File: config.mk
export PLATFORM = ihp-sg13g2
export DESIGN_NAME = if_fetch_stage
export DESIGN_NICKNAME = d
export VERILOG_FILES = /design/src/rtl/if_fetch_stage.sv
export SDC_FILE = /design/constraint.sdc
export NUM_CORES = 1
export LEC_CHECK = 0
export ABC_AREA = 1
export BUFFER_PORTS_ARGS = -buffer_cell sg13g2_buf_2
export CAP_MARGIN = 5
export CORE_AREA = 20 20 179 182
export DETAILED_ROUTE_END_ITERATION = 10
export DIE_AREA = 0 0 199 202
export PLACE_DENSITY_LB_ADDON = 0.15
export SYNTH_ARGS = -nofsm -noshare
export SYNTH_HDL_FRONTEND = slang
export SYNTH_SLANG_ARGS = --single-unit
File: constraint.sdc
create_clock -name clk -period 2.3 [get_ports clk]
set_clock_uncertainty 0.15 [all_clocks]
set_input_delay 0.115 -clock clk [delete_from_list [all_inputs] [get_ports clk]]
set_output_delay 0.115 -clock clk [all_outputs]
set_load 0.1 [all_outputs]
File: src/rtl/if_fetch_stage.sv
// if_fetch_stage
// Instruction-fetch stage of a 5-stage MIPS pipeline. It holds the PC,
// selects the next PC from the hazard unit's mux select, presents the PC to a
// combinational instruction memory, and owns the IF/ID pipeline register.
// It also keeps saturating stall/flush counters and a sticky misalignment flag.
//
// Ports
//   clk               pipeline clock, rising edge
//   rst               synchronous active-high reset
//   PC_Write          1 = PC may update, 0 = PC holds
//   IF_ID_Write       1 = IF/ID may update, 0 = IF/ID holds
//   PC_Mux_select     00 PC+4, 01 branch, 10 jump, 11 jump-register
//   IF_ID_Mux_select  1 = load a bubble into IF/ID
//   branch_target     branch target from ID
//   jump_target       J/JAL target from ID
//   jumpreg_target    JR/JALR target from ID
//   imem_addr         instruction memory address (= PC)
//   imem_rdata        instruction word at imem_addr (same cycle)
//   IF_ID_Instr       registered instruction for ID
//   IF_ID_PC_plus4    registered PC+4 of that instruction
//   IF_ID_Valid       1 = real fetched instruction, 0 = bubble/reset
//   misalign_err      sticky: a selected redirect target had bits [1:0] != 0
//   stall_cnt         cycles with PC_Write=0, saturating
//   flush_cnt         cycles a bubble was written into IF/ID, saturating

module if_fetch_stage #(
  parameter int unsigned          ADDR_W    = 32,
  parameter logic [ADDR_W-1:0]    RESET_PC  = '0,
  parameter logic [31:0]          NOP_INSTR = 32'h0000_0000,
  parameter int unsigned          CNT_W     = 16
) (
  input  logic              clk,
  input  logic              rst,
  input  logic              PC_Write,
  input  logic              IF_ID_Write,
  input  logic [1:0]        PC_Mux_select,
  input  logic              IF_ID_Mux_select,
  input  logic [ADDR_W-1:0] branch_target,
  input  logic [ADDR_W-1:0] jump_target,
  input  logic [ADDR_W-1:0] jumpreg_target,
  output logic [ADDR_W-1:0] imem_addr,
  input  logic [31:0]       imem_rdata,
  output logic [31:0]       IF_ID_Instr,
  output logic [ADDR_W-1:0] IF_ID_PC_plus4,
  output logic              IF_ID_Valid,
  output logic              misalign_err,
  output logic [CNT_W-1:0]  stall_cnt,
  output logic [CNT_W-1:0]  flush_cnt
);

  logic [ADDR_W-1:0] pc;
  logic [ADDR_W-1:0] pc_plus4;
  logic [ADDR_W-1:0] raw_target;
  logic [ADDR_W-1:0] next_pc;
  logic              redirect;
  logic              target_misaligned;
  logic              flush_write;

  assign imem_addr = pc;
  assign pc_plus4  = pc + ADDR_W'(4);

  // Raw (unmasked) redirect target; only meaningful when select != 00.
  always_comb begin
    raw_target = pc_plus4;
    case (PC_Mux_select)
      2'b01:   raw_target = branch_target;
      2'b10:   raw_target = jump_target;
      2'b11:   raw_target = jumpreg_target;
      default: raw_target = pc_plus4;
    endcase
  end

  assign redirect          = (PC_Mux_select != 2'b00);
  assign target_misaligned = redirect && (raw_target[1:0] != 2'b00);

  // Redirect targets are word-aligned before loading; PC+4 is aligned already
  // because PC only ever receives aligned values.
  assign next_pc     = redirect ? {raw_target[ADDR_W-1:2], 2'b00} : pc_plus4;
  assign flush_write = IF_ID_Write && IF_ID_Mux_select;

  always_ff @(posedge clk) begin
    if (rst) begin
      pc <= RESET_PC;
    end else if (PC_Write) begin
      pc <= next_pc;
    end
  end

  // A stall (IF_ID_Write=0) takes priority over a flush: the flush select is
  // stale while the hazard unit is stalling.
  always_ff @(posedge clk) begin
    if (rst) begin
      IF_ID_Instr    <= NOP_INSTR;
      IF_ID_PC_plus4 <= '0;
      IF_ID_Valid    <= 1'b0;
    end else if (IF_ID_Write) begin
      IF_ID_PC_plus4 <= pc_plus4;
      if (IF_ID_Mux_select) begin
        IF_ID_Instr <= NOP_INSTR;
        IF_ID_Valid <= 1'b0;
      end else begin
        IF_ID_Instr <= imem_rdata;
        IF_ID_Valid <= 1'b1;
      end
    end
  end

  always_ff @(posedge clk) begin
    if (rst) begin
      misalign_err <= 1'b0;
    end else if (PC_Write && target_misaligned) begin
      misalign_err <= 1'b1;
    end
  end

  always_ff @(posedge clk) begin
    if (rst) begin
      stall_cnt <= '0;
      flush_cnt <= '0;
    end else begin
      if (!PC_Write && (stall_cnt != '1)) begin
        stall_cnt <= stall_cnt + CNT_W'(1);
      end
      if (flush_write && (flush_cnt != '1)) begin
        flush_cnt <= flush_cnt + CNT_W'(1);
      end
    end
  end

endmodule

==> results of run 1 <==
cells in the mapped netlist:
cell type | n | area share (%)
sg13g2_nand2b_1 | 3 | 0.24
sg13g2_nand2b_2 | 1 | 0.13
sg13g2_o21ai_1 | 42 | 3.3
sg13g2_dfrbpq_1 | 126 | 54
sg13g2_buf_2 | 1 | 0.079
sg13g2_and2_1 | 8 | 0.63
sg13g2_nand3_1 | 10 | 0.79
sg13g2_a21oi_2 | 1 | 0.13
sg13g2_xnor2_1 | 16 | 2.0
sg13g2_nor3_2 | 5 | 0.71
sg13g2_a21oi_1 | 45 | 3.6
sg13g2_nand2_1 | 45 | 2.9
sg13g2_nor3_1 | 34 | 2.7
sg13g2_tiehi | 1 | 0.063
sg13g2_inv_1 | 78 | 3.7
sg13g2_a21o_1 | 28 | 3.1
sg13g2_nor2_1 | 94 | 6.0
sg13g2_nand2_2 | 1 | 0.095
sg13g2_a221oi_1 | 54 | 6.8
sg13g2_and3_1 | 3 | 0.33
sg13g2_xor2_1 | 2 | 0.25
sg13g2_nor2b_1 | 19 | 1.5
sg13g2_a22oi_1 | 35 | 3.3
sg13g2_buf_1 | 51 | 3.2
sg13g2_tielo | 1 | 0.063
sg13g2_nand4_1 | 5 | 0.48
cell usage in the layout, fill, tap and decap left out:
cell and count:
sg13g2_inv_1 78, sg13g2_a21o_1 28, sg13g2_dlygate4sd3_1 125, sg13g2_and2_1 8
sg13g2_nor2_2 4, sg13g2_dfrbpq_2 11, sg13g2_inv_2 1, sg13g2_inv_4 1
sg13g2_xnor2_1 16, sg13g2_a21oi_1 42, sg13g2_nand2b_2 1, sg13g2_nor3_2 6
sg13g2_nand3_1 10, sg13g2_tiehi 126, sg13g2_a22oi_1 35, sg13g2_nor3_1 33
sg13g2_buf_2 265, sg13g2_nor2_1 90, sg13g2_o21ai_1 42, sg13g2_nand2_1 43
sg13g2_buf_1 97, sg13g2_nand2b_1 3, sg13g2_and3_1 3, sg13g2_nand4_1 5
sg13g2_a221oi_1 54, sg13g2_xor2_1 2, sg13g2_tielo 4, sg13g2_buf_4 1
sg13g2_nor2b_2 4, sg13g2_a21oi_2 4, sg13g2_dfrbpq_1 115, sg13g2_buf_16 16
sg13g2_nand2_2 3, sg13g2_buf_8 33, sg13g2_nor2b_1 15
cell families (layout without fill, tap and decap cells):
| kind of cell | count (synthesis) | in the layout | share of synthesized area (%) |
|---|---|---|---|
| DFF | 126 | 126 | 53.9 |
| and+or+nand+nor | 228 | 228 | 16.4 |
| AOI/OAI and AO/OA | 205 | 205 | 20.3 |
| other | 2 | 130 | 0.127 |
| buffers and inverters | 130 | 617 | 7.02 |
| xor gates and xnor gates | 18 | 18 | 2.28 |
worst min-delay path, stage by stage (launching register included):
cell,delay (ps)
sg13g2_dfrbpq_1,170
sg13g2_inv_1,30
sg13g2_a21oi_1,60
metal layers:
metal	routed length [microns]	global-route usage (%)	vias up
Metal1	-	-	3666
Metal2	18000	28.2	3222
Metal3	14700	17.1	190
Metal4	1330	0.239	2
Metal5	17	0	-
area by class of cell:
| cell class | instances | area share, % |
|---|---|---|
| Sequential cell | 126 | 33.0 |
| Inverter | 78 | 2.30 |
| Multi-Input combinational cell | 451 | 24.1 |
| Clock buffer | 54 | 8.21 |
| Tie cell | 130 | 5.03 |
| Clock inverter | 2 | 0.0580 |
| Timing Repair Buffer | 483 | 27.3 |
state kept, by name (all words and copies together), names as in the netlist:
name / count
flush_cnt: 16
imem_addr: 30
stall_cnt: 16
IF_ID_Instr: 32
misalign_err: 1
IF_ID_Valid: 1
IF_ID_PC_plus4: 30
worst paths after layout:
kind                      from  slack (ps)       endpoint  cells after the start
setup reg to reg  imem_addr[3]          70  imem_addr[28]                     16
setup / recovery  imem_addr[3]          70  imem_addr[28]                     16
hold / removal    misalign_err         150   misalign_err                      2
hold reg to reg   misalign_err         150   misalign_err                      2
repair_timing:
item                       in CTS  in global routing
setup buffers                   0                 14
hold endpoints to repair       82                  0
resized for setup               0                 21
setup endpoints to repair       0                 38
hold buffers                  125                  0
per-stage QoR:
stage	area, sq um	total power [W]	setup WS (ps)
6_report	18800	0.00702	67.7
3_3_place_gp	15000	0.00394	105
4_1_cts	18600	0.00701	44.5
2_1_floorplan	12400	0.00370	-477
5_1_grt	18800	0.00722	-71.9
3_5_place_dp	15000	0.00394	51.1
where the power goes:
part | internal, W | switching (W)
Combinational | 0.000332 | 0.000623
Sequential | 0.00309 | 0.0000458
Clock | 0.00208 | 0.000841
==> metrics.txt, run 1 <==
# TYPE chip_impl_metric gauge
chip_impl_info{name="holdCritPathClass",value="register to register"} 1
chip_impl_metric{name="power_density",unit="mW/mm^2"} 374
chip_impl_metric{name="vias_per_cell",unit=""} 5.35
chip_impl_info{name="crit_path_top_delay_cell",value="sg13g2_dfrbpq_2"} 1
chip_impl_metric{name="gp_congestion",unit=""} 0.595
chip_impl_metric{name="core",unit="sq mm"} 0.0251
chip_impl_metric{name="initial_core_util",unit="%"} 45.6
chip_impl_info{name="critPathLaunchType",value="register"} 1
chip_impl_info{name="setup.worst_path.end_class",value="register"} 1
chip_impl_metric{name="nets",unit=""} 1454
chip_impl_metric{name="critical_path.n_buffers_inverters",unit=""} 2
chip_impl_metric{name="post-route-drc-count",unit=""} 0
chip_impl_metric{name="synth.yosys.warnings",unit=""} 1
chip_impl_info{name="criticalPathCategory",value="register to register"} 1
chip_impl_metric{name="tightestPinTransition",unit="ps"} 362
chip_impl_metric{name="place.port_buffers",unit=""} 260
chip_impl_metric{name="cp.required",unit="ps"} 2380
chip_impl_metric{name="wire_length_of_the_first_global_routing_pass",unit="mm"} 50.9
chip_impl_metric{name="synthesis_stage_register_bit_count",unit=""} 126
chip_impl_metric{name="dr_total_vias",unit=""} 7080
chip_impl_metric{name="syn_area",unit="sq mm"} 0.0115
chip_impl_metric{name="cpPeakStageDelay",unit="ps"} 200
chip_impl_info{name="rsz0062_at_grt",value="yes"} 1
chip_impl_metric{name="leakagePower",unit="nW"} 566
chip_impl_metric{name="synthDistinctLibCells",unit=""} 26
chip_impl_metric{name="cap_violations",unit=""} 0
chip_impl_metric{name="final-setup-viol-count",unit=""} 0
chip_impl_metric{name="hold_viol",unit=""} 0
chip_impl_metric{name="cts_max_path_buffers",unit=""} 3
chip_impl_metric{name="die_height",unit="microns"} 202
chip_impl_metric{name="fin_crit_sh",unit="%"} 97.1
chip_impl_metric{name="area_delta_synth_final",unit="%"} 63.9
chip_impl_metric{name="grt_max_degree",unit=""} 17
chip_impl_metric{name="antenna_violating_nets_post_route",unit=""} 0
chip_impl_metric{name="timing.final.max_slew_violations",unit=""} 0
chip_impl_metric{name="wirelength",unit="mm"} 34.1
chip_impl_metric{name="clkTransAtPathRegs",unit="ps"} 20
chip_impl_metric{name="clkLatencyLatePin",unit="ps"} 370
chip_impl_metric{name="dr.first_iter.drc_count",unit=""} 295
chip_impl_metric{name="storage_element_area",unit="sq mm"} 0.00619
chip_impl_metric{name="grt_use_total",unit="%"} 11.1
chip_impl_metric{name="nWellTaps",unit=""} 0
chip_impl_metric{name="io_pins",unit=""} 265
chip_impl_metric{name="fp.dieW",unit="microns"} 199
chip_impl_metric{name="worst-endpoint-arrival",unit="ps"} 2320
chip_impl_info{name="critical_path.top_delay_family",value="simple AND/OR/NAND/NOR gates"} 1
chip_impl_info{name="clock_tree_from_tritoncts",value="done"} 1
chip_impl_info{name="failed_checks",value="fanout limit"} 1
chip_impl_metric{name="grt_pass1_vias",unit=""} 7212
chip_impl_metric{name="post-route-min-period",unit="ps"} 2230
chip_impl_metric{name="layoutNonFillerInstCount",unit=""} 1324
chip_impl_metric{name="clock_sinks",unit=""} 126
chip_impl_metric{name="timing.hold.ws",unit="ps"} 150
chip_impl_info{name="cts.root.buffer_cell",value="sg13g2_buf_8"} 1
chip_impl_metric{name="multi_input_comb_area",unit="sq mm"} 0.00453
chip_impl_metric{name="timing.setup.tns",unit="ps"} 0
chip_impl_metric{name="number_of_cts_inserted_buffers",unit=""} 49
chip_impl_metric{name="vdd_ir_drop_max",unit="V"} 0.00473
chip_impl_metric{name="worst-path-max-fanout",unit=""} 4
chip_impl_metric{name="grt.overflow.total",unit=""} 0
chip_impl_metric{name="grt_antenna_before_repair",unit=""} 0
chip_impl_metric{name="wl_per_cell",unit="microns"} 25.7
chip_impl_metric{name="post_synthesis_instance_total",unit=""} 709
chip_impl_metric{name="first_pass_iters",unit=""} 4
chip_impl_metric{name="worst_slew_margin",unit="%"} 85.6
chip_impl_metric{name="fin_util",unit="%"} 74.6
chip_impl_metric{name="synth_sequential_area_ratio",unit="%"} 53.9
chip_impl_info{name="result_of_the_run",value="complete, but fails checks"} 1
chip_impl_metric{name="postSynthAreaPerCell",unit="sq um"} 16.2
chip_impl_metric{name="die_outline_area",unit="sq mm"} 0.0402
chip_impl_info{name="worstPathCellList",value="nand2_2 -> nor3_2 -> nand4_1 -> nor3_2 -> nand4_1 -> nor3_2 -> nand4_1 -> nor3_2 -> nand4_1 -> buf_1 -> buf_2 -> nor2_2 -> nor2_2 -> nor2_2 -> nand2_1 -> a221oi_1"} 1
chip_impl_metric{name="cts_max_level",unit=""} 5
chip_impl_metric{name="max_freq",unit="GHz"} 0.448
chip_impl_metric{name="antenna-diode-count",unit=""} 0
chip_impl_metric{name="rows",unit=""} 42
chip_impl_metric{name="fanout_violations",unit=""} 1
chip_impl_metric{name="place.detailed.hpwl",unit="mm"} 24.7
chip_impl_metric{name="post_route_cells_drive_above_1_share",unit="%"} 26.4
chip_impl_metric{name="filler_cell_count",unit=""} 1083
chip_impl_metric{name="placed_cells_incl_taps",unit=""} 1129
No activity file was read; power rests on OpenSTA's default activity.
==> run 2: changes to the inputs <==
CORE_AREA = 20 20 171 174   (was 20 20 179 182)
DIE_AREA = 0 0 191 194   (was 0 0 199 202)
clock period = 2.4 ns   (was 2.3 ns; I/O delays follow)
==> run 2 against run 1 <==
  * Clock-buffer cell count shrank 4
  * Critical path type unchanged
  * Power down 4.6%
  * Design area down 0.96%
  * Combinational power decreased by 4.1%
  * Routed wire length grew 2.7%
  * Register-to-register slack improved by 70 ps
  * Largest cell class unchanged
  * The run still ends with fanout limit unresolved
  * Final cell count decreased by 1.4%
  * First-iteration DRC count is 60% higher
  * Die area shrank 7.8%
  * Hold slack worse by 130 ps
  * Utilization up 6.9 points
==> metrics.txt, run 2 (synthesized netlist as in run 1, its figures left out) <==
# TYPE chip_impl_metric gauge
chip_impl_metric{name="post-route-drc-count",unit=""} 0
chip_impl_metric{name="clkTransAtPathRegs",unit="ps"} 30
chip_impl_metric{name="timing.hold.ws",unit="ps"} 18.8
chip_impl_metric{name="dr_total_vias",unit=""} 7200
chip_impl_metric{name="die_height",unit="microns"} 194
chip_impl_metric{name="post_dp_cell_area",unit="sq mm"} 0.0150
chip_impl_metric{name="nWellTaps",unit=""} 0
chip_impl_metric{name="nets",unit=""} 1440
chip_impl_metric{name="clock_sinks",unit=""} 126
chip_impl_metric{name="wire_length_of_the_first_global_routing_pass",unit="mm"} 51.9
chip_impl_metric{name="first_pass_iters",unit=""} 5
chip_impl_metric{name="fanout_violations",unit=""} 1
chip_impl_metric{name="timing.final.max_slew_violations",unit=""} 0
chip_impl_info{name="final_cell_mix",value="sg13g2_buf_2 (267), sg13g2_tiehi (126), sg13g2_dfrbpq_1 (122)"} 1
chip_impl_metric{name="initial_core_util",unit="%"} 50.3
chip_impl_metric{name="worst-endpoint-arrival",unit="ps"} 2330
chip_impl_metric{name="finalInstanceArea",unit="sq mm"} 0.0186
chip_impl_metric{name="cap_violations",unit=""} 0
chip_impl_metric{name="gp_congestion",unit=""} 0.609
chip_impl_info{name="critPathLaunchType",value="register"} 1
chip_impl_metric{name="post-route-min-period",unit="ps"} 2260
chip_impl_metric{name="grt.overflow.total",unit=""} 0
chip_impl_metric{name="cts_max_level",unit=""} 5
chip_impl_metric{name="io_pins",unit=""} 265
chip_impl_metric{name="area_delta_synth_final",unit="%"} 62.3
chip_impl_metric{name="fp.dieW",unit="microns"} 191
chip_impl_metric{name="dr.first_iter.drc_count",unit=""} 472
chip_impl_metric{name="power_density",unit="mW/mm^2"} 360
chip_impl_metric{name="hold_viol",unit=""} 0
chip_impl_metric{name="leakagePower",unit="nW"} 442
chip_impl_metric{name="cp.required",unit="ps"} 2470
chip_impl_metric{name="detailedPlace.worstSlack",unit="ps"} 103
chip_impl_metric{name="fin_crit_sh",unit="%"} 94.3
chip_impl_metric{name="timing.setup.tns",unit="ps"} 0
chip_impl_info{name="clock_tree_from_tritoncts",value="done"} 1
chip_impl_metric{name="clkLatencyLatePin",unit="ps"} 360
chip_impl_info{name="max_flop_register",value="IF_ID_Instr"} 1
chip_impl_metric{name="wirelength",unit="mm"} 35.0
chip_impl_metric{name="place.port_buffers",unit=""} 260
chip_impl_metric{name="fin_util",unit="%"} 81.6
chip_impl_metric{name="number_of_cts_inserted_buffers",unit=""} 49
chip_impl_metric{name="final-setup-viol-count",unit=""} 0
chip_impl_metric{name="worst-path-max-fanout",unit=""} 4
chip_impl_info{name="cts.root.buffer_cell",value="sg13g2_buf_8"} 1
chip_impl_metric{name="max_freq",unit="GHz"} 0.442
chip_impl_metric{name="grt_max_degree",unit=""} 17
chip_impl_info{name="holdCritPathClass",value="input port to register"} 1
chip_impl_info{name="setup.worst_path.end_class",value="register"} 1
chip_impl_metric{name="grt_antenna_before_repair",unit=""} 0
chip_impl_metric{name="die_outline_area",unit="sq mm"} 0.0371
chip_impl_metric{name="largest_reg_flops",unit=""} 32
chip_impl_metric{name="rows",unit=""} 40
chip_impl_metric{name="cts_max_path_buffers",unit=""} 3
chip_impl_metric{name="post_route_cells_drive_above_1_share",unit="%"} 26.0
chip_impl_metric{name="grt_pass1_vias",unit=""} 7245
chip_impl_metric{name="setup_slack",unit="ps"} 137
chip_impl_metric{name="antenna_violating_nets_post_route",unit=""} 0
chip_impl_info{name="most_common_cell_after_layout_fill_and_taps_aside",value="sg13g2_buf_2"} 1
chip_impl_metric{name="wl_per_cell",unit="microns"} 26.8
chip_impl_metric{name="vdd_ir_drop_max",unit="V"} 0.0150
chip_impl_metric{name="vias_per_cell",unit=""} 5.51
chip_impl_metric{name="place.detailed.hpwl",unit="mm"} 24.3
chip_impl_metric{name="core",unit="sq mm"} 0.0228
chip_impl_info{name="result_of_the_run",value="complete, but fails checks"} 1
chip_impl_metric{name="tightestPinTransition",unit="ps"} 410
chip_impl_info{name="criticalPathCategory",value="register to register"} 1
chip_impl_info{name="failed_checks",value="fanout limit"} 1
chip_impl_info{name="rsz0062_at_grt",value="yes"} 1
chip_impl_metric{name="worst_slew_margin",unit="%"} 83.7
chip_impl_metric{name="grt_use_total",unit="%"} 12.6
chip_impl_metric{name="antenna-diode-count",unit=""} 0
[run 2: cell type report]
| class | count | area, sq um |
|---|---|---|
| sequential | 126 | 6180 |
| timing repair buffer | 469 | 5020 |
| multi-input combinational | 451 | 4500 |
| fill | 820 | 4200 |
| clock buffer | 50 | 1510 |
| tie | 130 | 943 |
| inverter | 78 | 428 |
| clock inverter | 2 | 10.9 |
[run 2: path summary, 6_finish.rpt]
| check | end | from | cells after the start | slack [ps] |
|---|---|---|---|---|
| hold / removal | imem_addr[21] | PC_Mux_select[1] | 4 | 20 |
| setup / recovery | imem_addr[27] | imem_addr[3] | 15 | 140 |
| setup reg to reg | imem_addr[27] | imem_addr[3] | 15 | 140 |
| hold reg to reg | IF_ID_Valid | IF_ID_Valid | 2 | 170 |
[run 2: routing by layer]
layer | GRT usage (%) | vias up | routed length (microns)
Metal5 | 0 | - | 28
Metal3 | 18.3 | 303 | 14600
Metal1 | - | 3630 | -
Metal4 | 0.670 | 5 | 2140
Metal2 | 33.3 | 3262 | 18200
[run 2: repair_timing]
action	4_1_cts	5_1_grt
gates resized for setup	0	12
setup buffers	0	11
endpoints found under the hold margin	80	0
hold buffers	121	0
endpoints found under the setup margin	0	28
[run 2: metrics by stage]
| stage | std cells | total power, W |
|---|---|---|
| global placement | 1122 | 0.00377 |
| detailed placement | 1122 | 0.00377 |
| global route | 1306 | 0.00687 |
| CTS | 1295 | 0.00667 |
| finish | 1306 | 0.00669 |
| floorplan | 837 | 0.00354 |
[run 2: power by group]
part | internal, W | switching, W | total, W
Combinational | 0.000316 | 0.000600 | 0.000916
Sequential | 0.00296 | 0.0000456 | 0.00300
Clock | 0.00198 | 0.000792 | 0.00277
Total | 0.00525 | 0.00144 | 0.00669
[run 2: worst max-delay path, cell delays in order, from the launching register on]
cell	delay (ps)
sg13g2_dfrbpq_2	200
sg13g2_nand2_2	80
sg13g2_nor3_2	120
sg13g2_nand4_1	170
sg13g2_nor3_2	130
sg13g2_nand4_1	170
sg13g2_nor3_2	130
sg13g2_nand4_1	170
sg13g2_nor3_2	110
sg13g2_nand4_1	150
sg13g2_buf_1	100
sg13g2_buf_2	80
sg13g2_buf_2	80
sg13g2_xnor2_1	100
sg13g2_nand2_1	70
sg13g2_a221oi_1	120
==> run 3: changes to the inputs <==
CORE_AREA = 20 20 201 150   (was 20 20 171 174)
DIE_AREA = 0 0 221 170   (was 0 0 191 194)
==> run 3 against run 2 <==
  * The flow finishes with violations (fanout limit, setup timing)
  * Clock power barely moved
  * Register-to-register slack worse by 220 ps
  * Global-route usage shrank 0.23 points
  * Sequential power barely moved
  * Maximum frequency fell by 8.9%
  * Routed wire length grew 1.3%
  * Sequential cell count stayed put
  * Sequential share of layout area rose by 0.44 points
  * Die area is 1.4% higher
  * Final cell count fell by 0.92%
  * Via count is 0.54% lower
  * Utilization shrank 0.064 points
==> metrics.txt, run 3 (synthesized netlist as in run 1, its figures left out) <==
# TYPE chip_impl_metric gauge
chip_impl_metric{name="wire_length_of_the_first_global_routing_pass",unit="mm"} 52.7
chip_impl_metric{name="wl_per_cell",unit="microns"} 27.4
chip_impl_metric{name="setup_slack",unit="ps"} -83.6
chip_impl_metric{name="number_of_cts_inserted_buffers",unit=""} 49
chip_impl_metric{name="dr_total_vias",unit=""} 7161
chip_impl_info{name="critPathLaunchType",value="register"} 1
chip_impl_info{name="crit_path_top_delay_cell",value="sg13g2_nand4_1"} 1
chip_impl_metric{name="grt_max_degree",unit=""} 17
chip_impl_metric{name="fanout_violations",unit=""} 1
chip_impl_metric{name="place.detailed.hpwl",unit="mm"} 24.8
chip_impl_metric{name="worstHoldPathCells",unit=""} 5
chip_impl_metric{name="grt_pass1_vias",unit=""} 7349
chip_impl_info{name="critical_path.top_delay_family",value="simple AND/OR/NAND/NOR gates"} 1
chip_impl_info{name="topRoutingLayerUsed",value="Metal4"} 1
chip_impl_metric{name="die_height",unit="microns"} 170
chip_impl_metric{name="place.port_buffers",unit=""} 260
chip_impl_metric{name="reg2reg_depth",unit=""} 16
chip_impl_metric{name="max_freq",unit="GHz"} 0.403
chip_impl_metric{name="filler_cell_count",unit=""} 874
chip_impl_metric{name="io_pins",unit=""} 265
chip_impl_metric{name="post-route-min-period",unit="ps"} 2480
chip_impl_metric{name="nets",unit=""} 1427
chip_impl_metric{name="metal3RoutedLength",unit="mm"} 14.9
chip_impl_metric{name="wirelength",unit="mm"} 35.5
chip_impl_metric{name="grt_use_total",unit="%"} 12.3
chip_impl_info{name="criticalPathCategory",value="register to register"} 1
chip_impl_metric{name="fin_crit_sh",unit="%"} 103
chip_impl_metric{name="die_outline_area",unit="sq mm"} 0.0376
chip_impl_metric{name="worst_slew_margin",unit="%"} 87.5
chip_impl_metric{name="post_route_cells_drive_above_1_share",unit="%"} 26.7
chip_impl_metric{name="grt.overflow.total",unit=""} 0
chip_impl_metric{name="metal4WireLength",unit="mm"} 2.14
chip_impl_info{name="most_common_cell_after_layout_fill_and_taps_aside",value="sg13g2_buf_2"} 1
chip_impl_info{name="max_flop_register",value="IF_ID_Instr"} 1
chip_impl_metric{name="layoutNonFillerInstCount",unit=""} 1294
chip_impl_metric{name="regToRegSetupSlack",unit="ps"} -80
chip_impl_metric{name="design_power_total",unit="W"} 0.00670
chip_impl_metric{name="post-route-drc-count",unit=""} 0
chip_impl_metric{name="largest_reg_flops",unit=""} 32
chip_impl_metric{name="gp_congestion",unit=""} 0.585
chip_impl_info{name="worstPathCellList",value="nand2_2 -> nor3_2 -> nand4_1 -> buf_2 -> nor3_2 -> nand4_1 -> buf_2 -> nor3_2 -> nand4_1 -> nor3_2 -> nand4_1 -> nor3_2 -> buf_2 -> xor2_1 -> nand2_1 -> a21oi_1"} 1
chip_impl_metric{name="multi_input_comb_area",unit="sq mm"} 0.00452
chip_impl_metric{name="placed_cells_incl_taps",unit=""} 1120
chip_impl_metric{name="cpPeakStageDelay",unit="ps"} 200
chip_impl_metric{name="clkTransAtPathRegs",unit="ps"} 30
chip_impl_metric{name="cts_max_path_buffers",unit=""} 3
chip_impl_metric{name="timing.final.max_slew_violations",unit=""} 0
chip_impl_info{name="final_cell_mix",value="sg13g2_buf_2 (266), sg13g2_tiehi (126), sg13g2_dfrbpq_1 (121)"} 1
chip_impl_metric{name="rows",unit=""} 33
chip_impl_metric{name="vdd_ir_drop_max",unit="V"} 0.00547
chip_impl_metric{name="fp.dieW",unit="microns"} 221
chip_impl_info{name="hp-start",value="PC_Mux_select[0]"} 1
chip_impl_metric{name="grt_antenna_before_repair",unit=""} 0
chip_impl_metric{name="critical_path.n_buffers_inverters",unit=""} 3
chip_impl_info{name="result_of_the_run",value="complete, but fails checks"} 1
chip_impl_metric{name="antenna-diode-count",unit=""} 0
chip_impl_metric{name="leakagePower",unit="nW"} 422
chip_impl_metric{name="nWellTaps",unit=""} 0
chip_impl_info{name="setup.worst_path.end_class",value="register"} 1
chip_impl_metric{name="first_pass_iters",unit=""} 4
chip_impl_metric{name="power_density",unit="mW/mm^2"} 365
chip_impl_metric{name="dr.first_iter.drc_count",unit=""} 443
chip_impl_metric{name="clkLatencyLatePin",unit="ps"} 360
chip_impl_info{name="r2r-end",value="imem_addr[29]"} 1
chip_impl_info{name="critical_path.reg2reg.startpoint",value="imem_addr[3]"} 1
chip_impl_info{name="crit_end",value="imem_addr[29]"} 1
chip_impl_info{name="clock_tree_from_tritoncts",value="done"} 1
chip_impl_metric{name="worst-path-max-fanout",unit=""} 4
chip_impl_metric{name="fin_util",unit="%"} 81.5
chip_impl_metric{name="post_dp_cell_area",unit="sq mm"} 0.0149
chip_impl_metric{name="antenna_violating_nets_post_route",unit=""} 0
chip_impl_info{name="holdCritPathClass",value="input port to register"} 1
chip_impl_info{name="rsz0062_at_grt",value="yes"} 1
chip_impl_metric{name="post_route_metal2_wirelength",unit="mm"} 18.4
chip_impl_metric{name="cap_violations",unit=""} 0
chip_impl_metric{name="worst-endpoint-arrival",unit="ps"} 2570
chip_impl_metric{name="final-setup-viol-count",unit=""} 8
chip_impl_metric{name="storage_element_area",unit="sq mm"} 0.00618
chip_impl_info{name="failed_checks",value="fanout limit, setup timing"} 1
chip_impl_info{name="cts.root.buffer_cell",value="sg13g2_buf_8"} 1
chip_impl_metric{name="vias_per_cell",unit=""} 5.53
chip_impl_metric{name="core",unit="sq mm"} 0.0225
chip_impl_metric{name="critical_path_depth",unit=""} 16
chip_impl_metric{name="timing.hold.ws",unit="ps"} 50.7
chip_impl_metric{name="initial_core_util",unit="%"} 50.9
chip_impl_metric{name="area_delta_synth_final",unit="%"} 60.2
chip_impl_metric{name="cp.required",unit="ps"} 2480
chip_impl_info{name="critPathMostFrequentCell",value="sg13g2_nor3_2"} 1
chip_impl_metric{name="hold_viol",unit=""} 0
chip_impl_metric{name="cts_max_level",unit=""} 5
chip_impl_metric{name="finalInstanceArea",unit="sq mm"} 0.0184
chip_impl_metric{name="clock_sinks",unit=""} 126
chip_impl_info{name="cp-startpoint",value="imem_addr[3]"} 1
chip_impl_metric{name="tightestPinTransition",unit="ps"} 313
-- run 3: cell types whose count changed in the layout (fill, tap and decap cells not counted), moves of 2 or more --
cell,previous run,this run
sg13g2_nor2_1,92,90
sg13g2_buf_8,35,33
sg13g2_dlygate4sd3_1,121,104
sg13g2_a21oi_2,2,7
sg13g2_buf_1,80,87
sg13g2_nor3_2,7,5
sg13g2_nor3_1,32,34
sg13g2_a21oi_1,44,39
sg13g2_nor2_2,2,4
-- run 3: worst register-to-register path, delay by kind of cell (launching register included) --
family | cells | stage delay [ps]
compound gates | 1 | 70
xor+xnor | 1 | 130
buf+inv | 3 | 350
flops | 1 | 190
simple gates | 11 | 1460
-- run 3: how the worst min path moves through the flow --
stage                     end  slack [ps]
2_1_floorplan  IF_ID_Instr[0]          90
3_3_place_gp     misalign_err         140
3_5_place_dp     misalign_err         140
4_1_cts         imem_addr[12]          20
5_1_grt         imem_addr[12]          80
6_report        imem_addr[12]          50
-- run 3: timing repair --
item / 4_1_cts / 5_1_grt
gates resized for setup: 0 / 21
setup buffers: 3 / 15
setup endpoints to repair: 6 / 36
hold buffers: 104 / 0
hold endpoints to repair: 82 / 0
pin swaps: 1 / 11
-- run 3: final cells by class --
class / count / share of cell area, %
Tie cell: 130 / 5.14
Clock inverter: 2 / 0.0593
Sequential cell: 126 / 33.7
Timing Repair Buffer: 456 / 25.8
Inverter: 78 / 2.36
Clock buffer: 51 / 8.27
Multi-Input combinational cell: 451 / 24.6
-- run 3: metrics by stage --
stage	worst slack, ps	TNS (ps)
3_5_place_dp	-39.8	-98.9
2_1_floorplan	-377	-2660
6_report	-83.6	-520
3_3_place_gp	78.4	0
4_1_cts	23.3	0
5_1_grt	-252	-2650
-- run 3: power breakdown --
part           switching (W)  internal [W]
clock               0.000817       0.00198
sequential         0.0000462       0.00296
combinational       0.000600      0.000297
-- run 3: routing by layer --
metal	track usage, %	vias to the layer above
Metal5	0	-
Metal4	0.915	0
Metal3	18.4	255
Metal2	31.7	3307
Metal1	-	3599
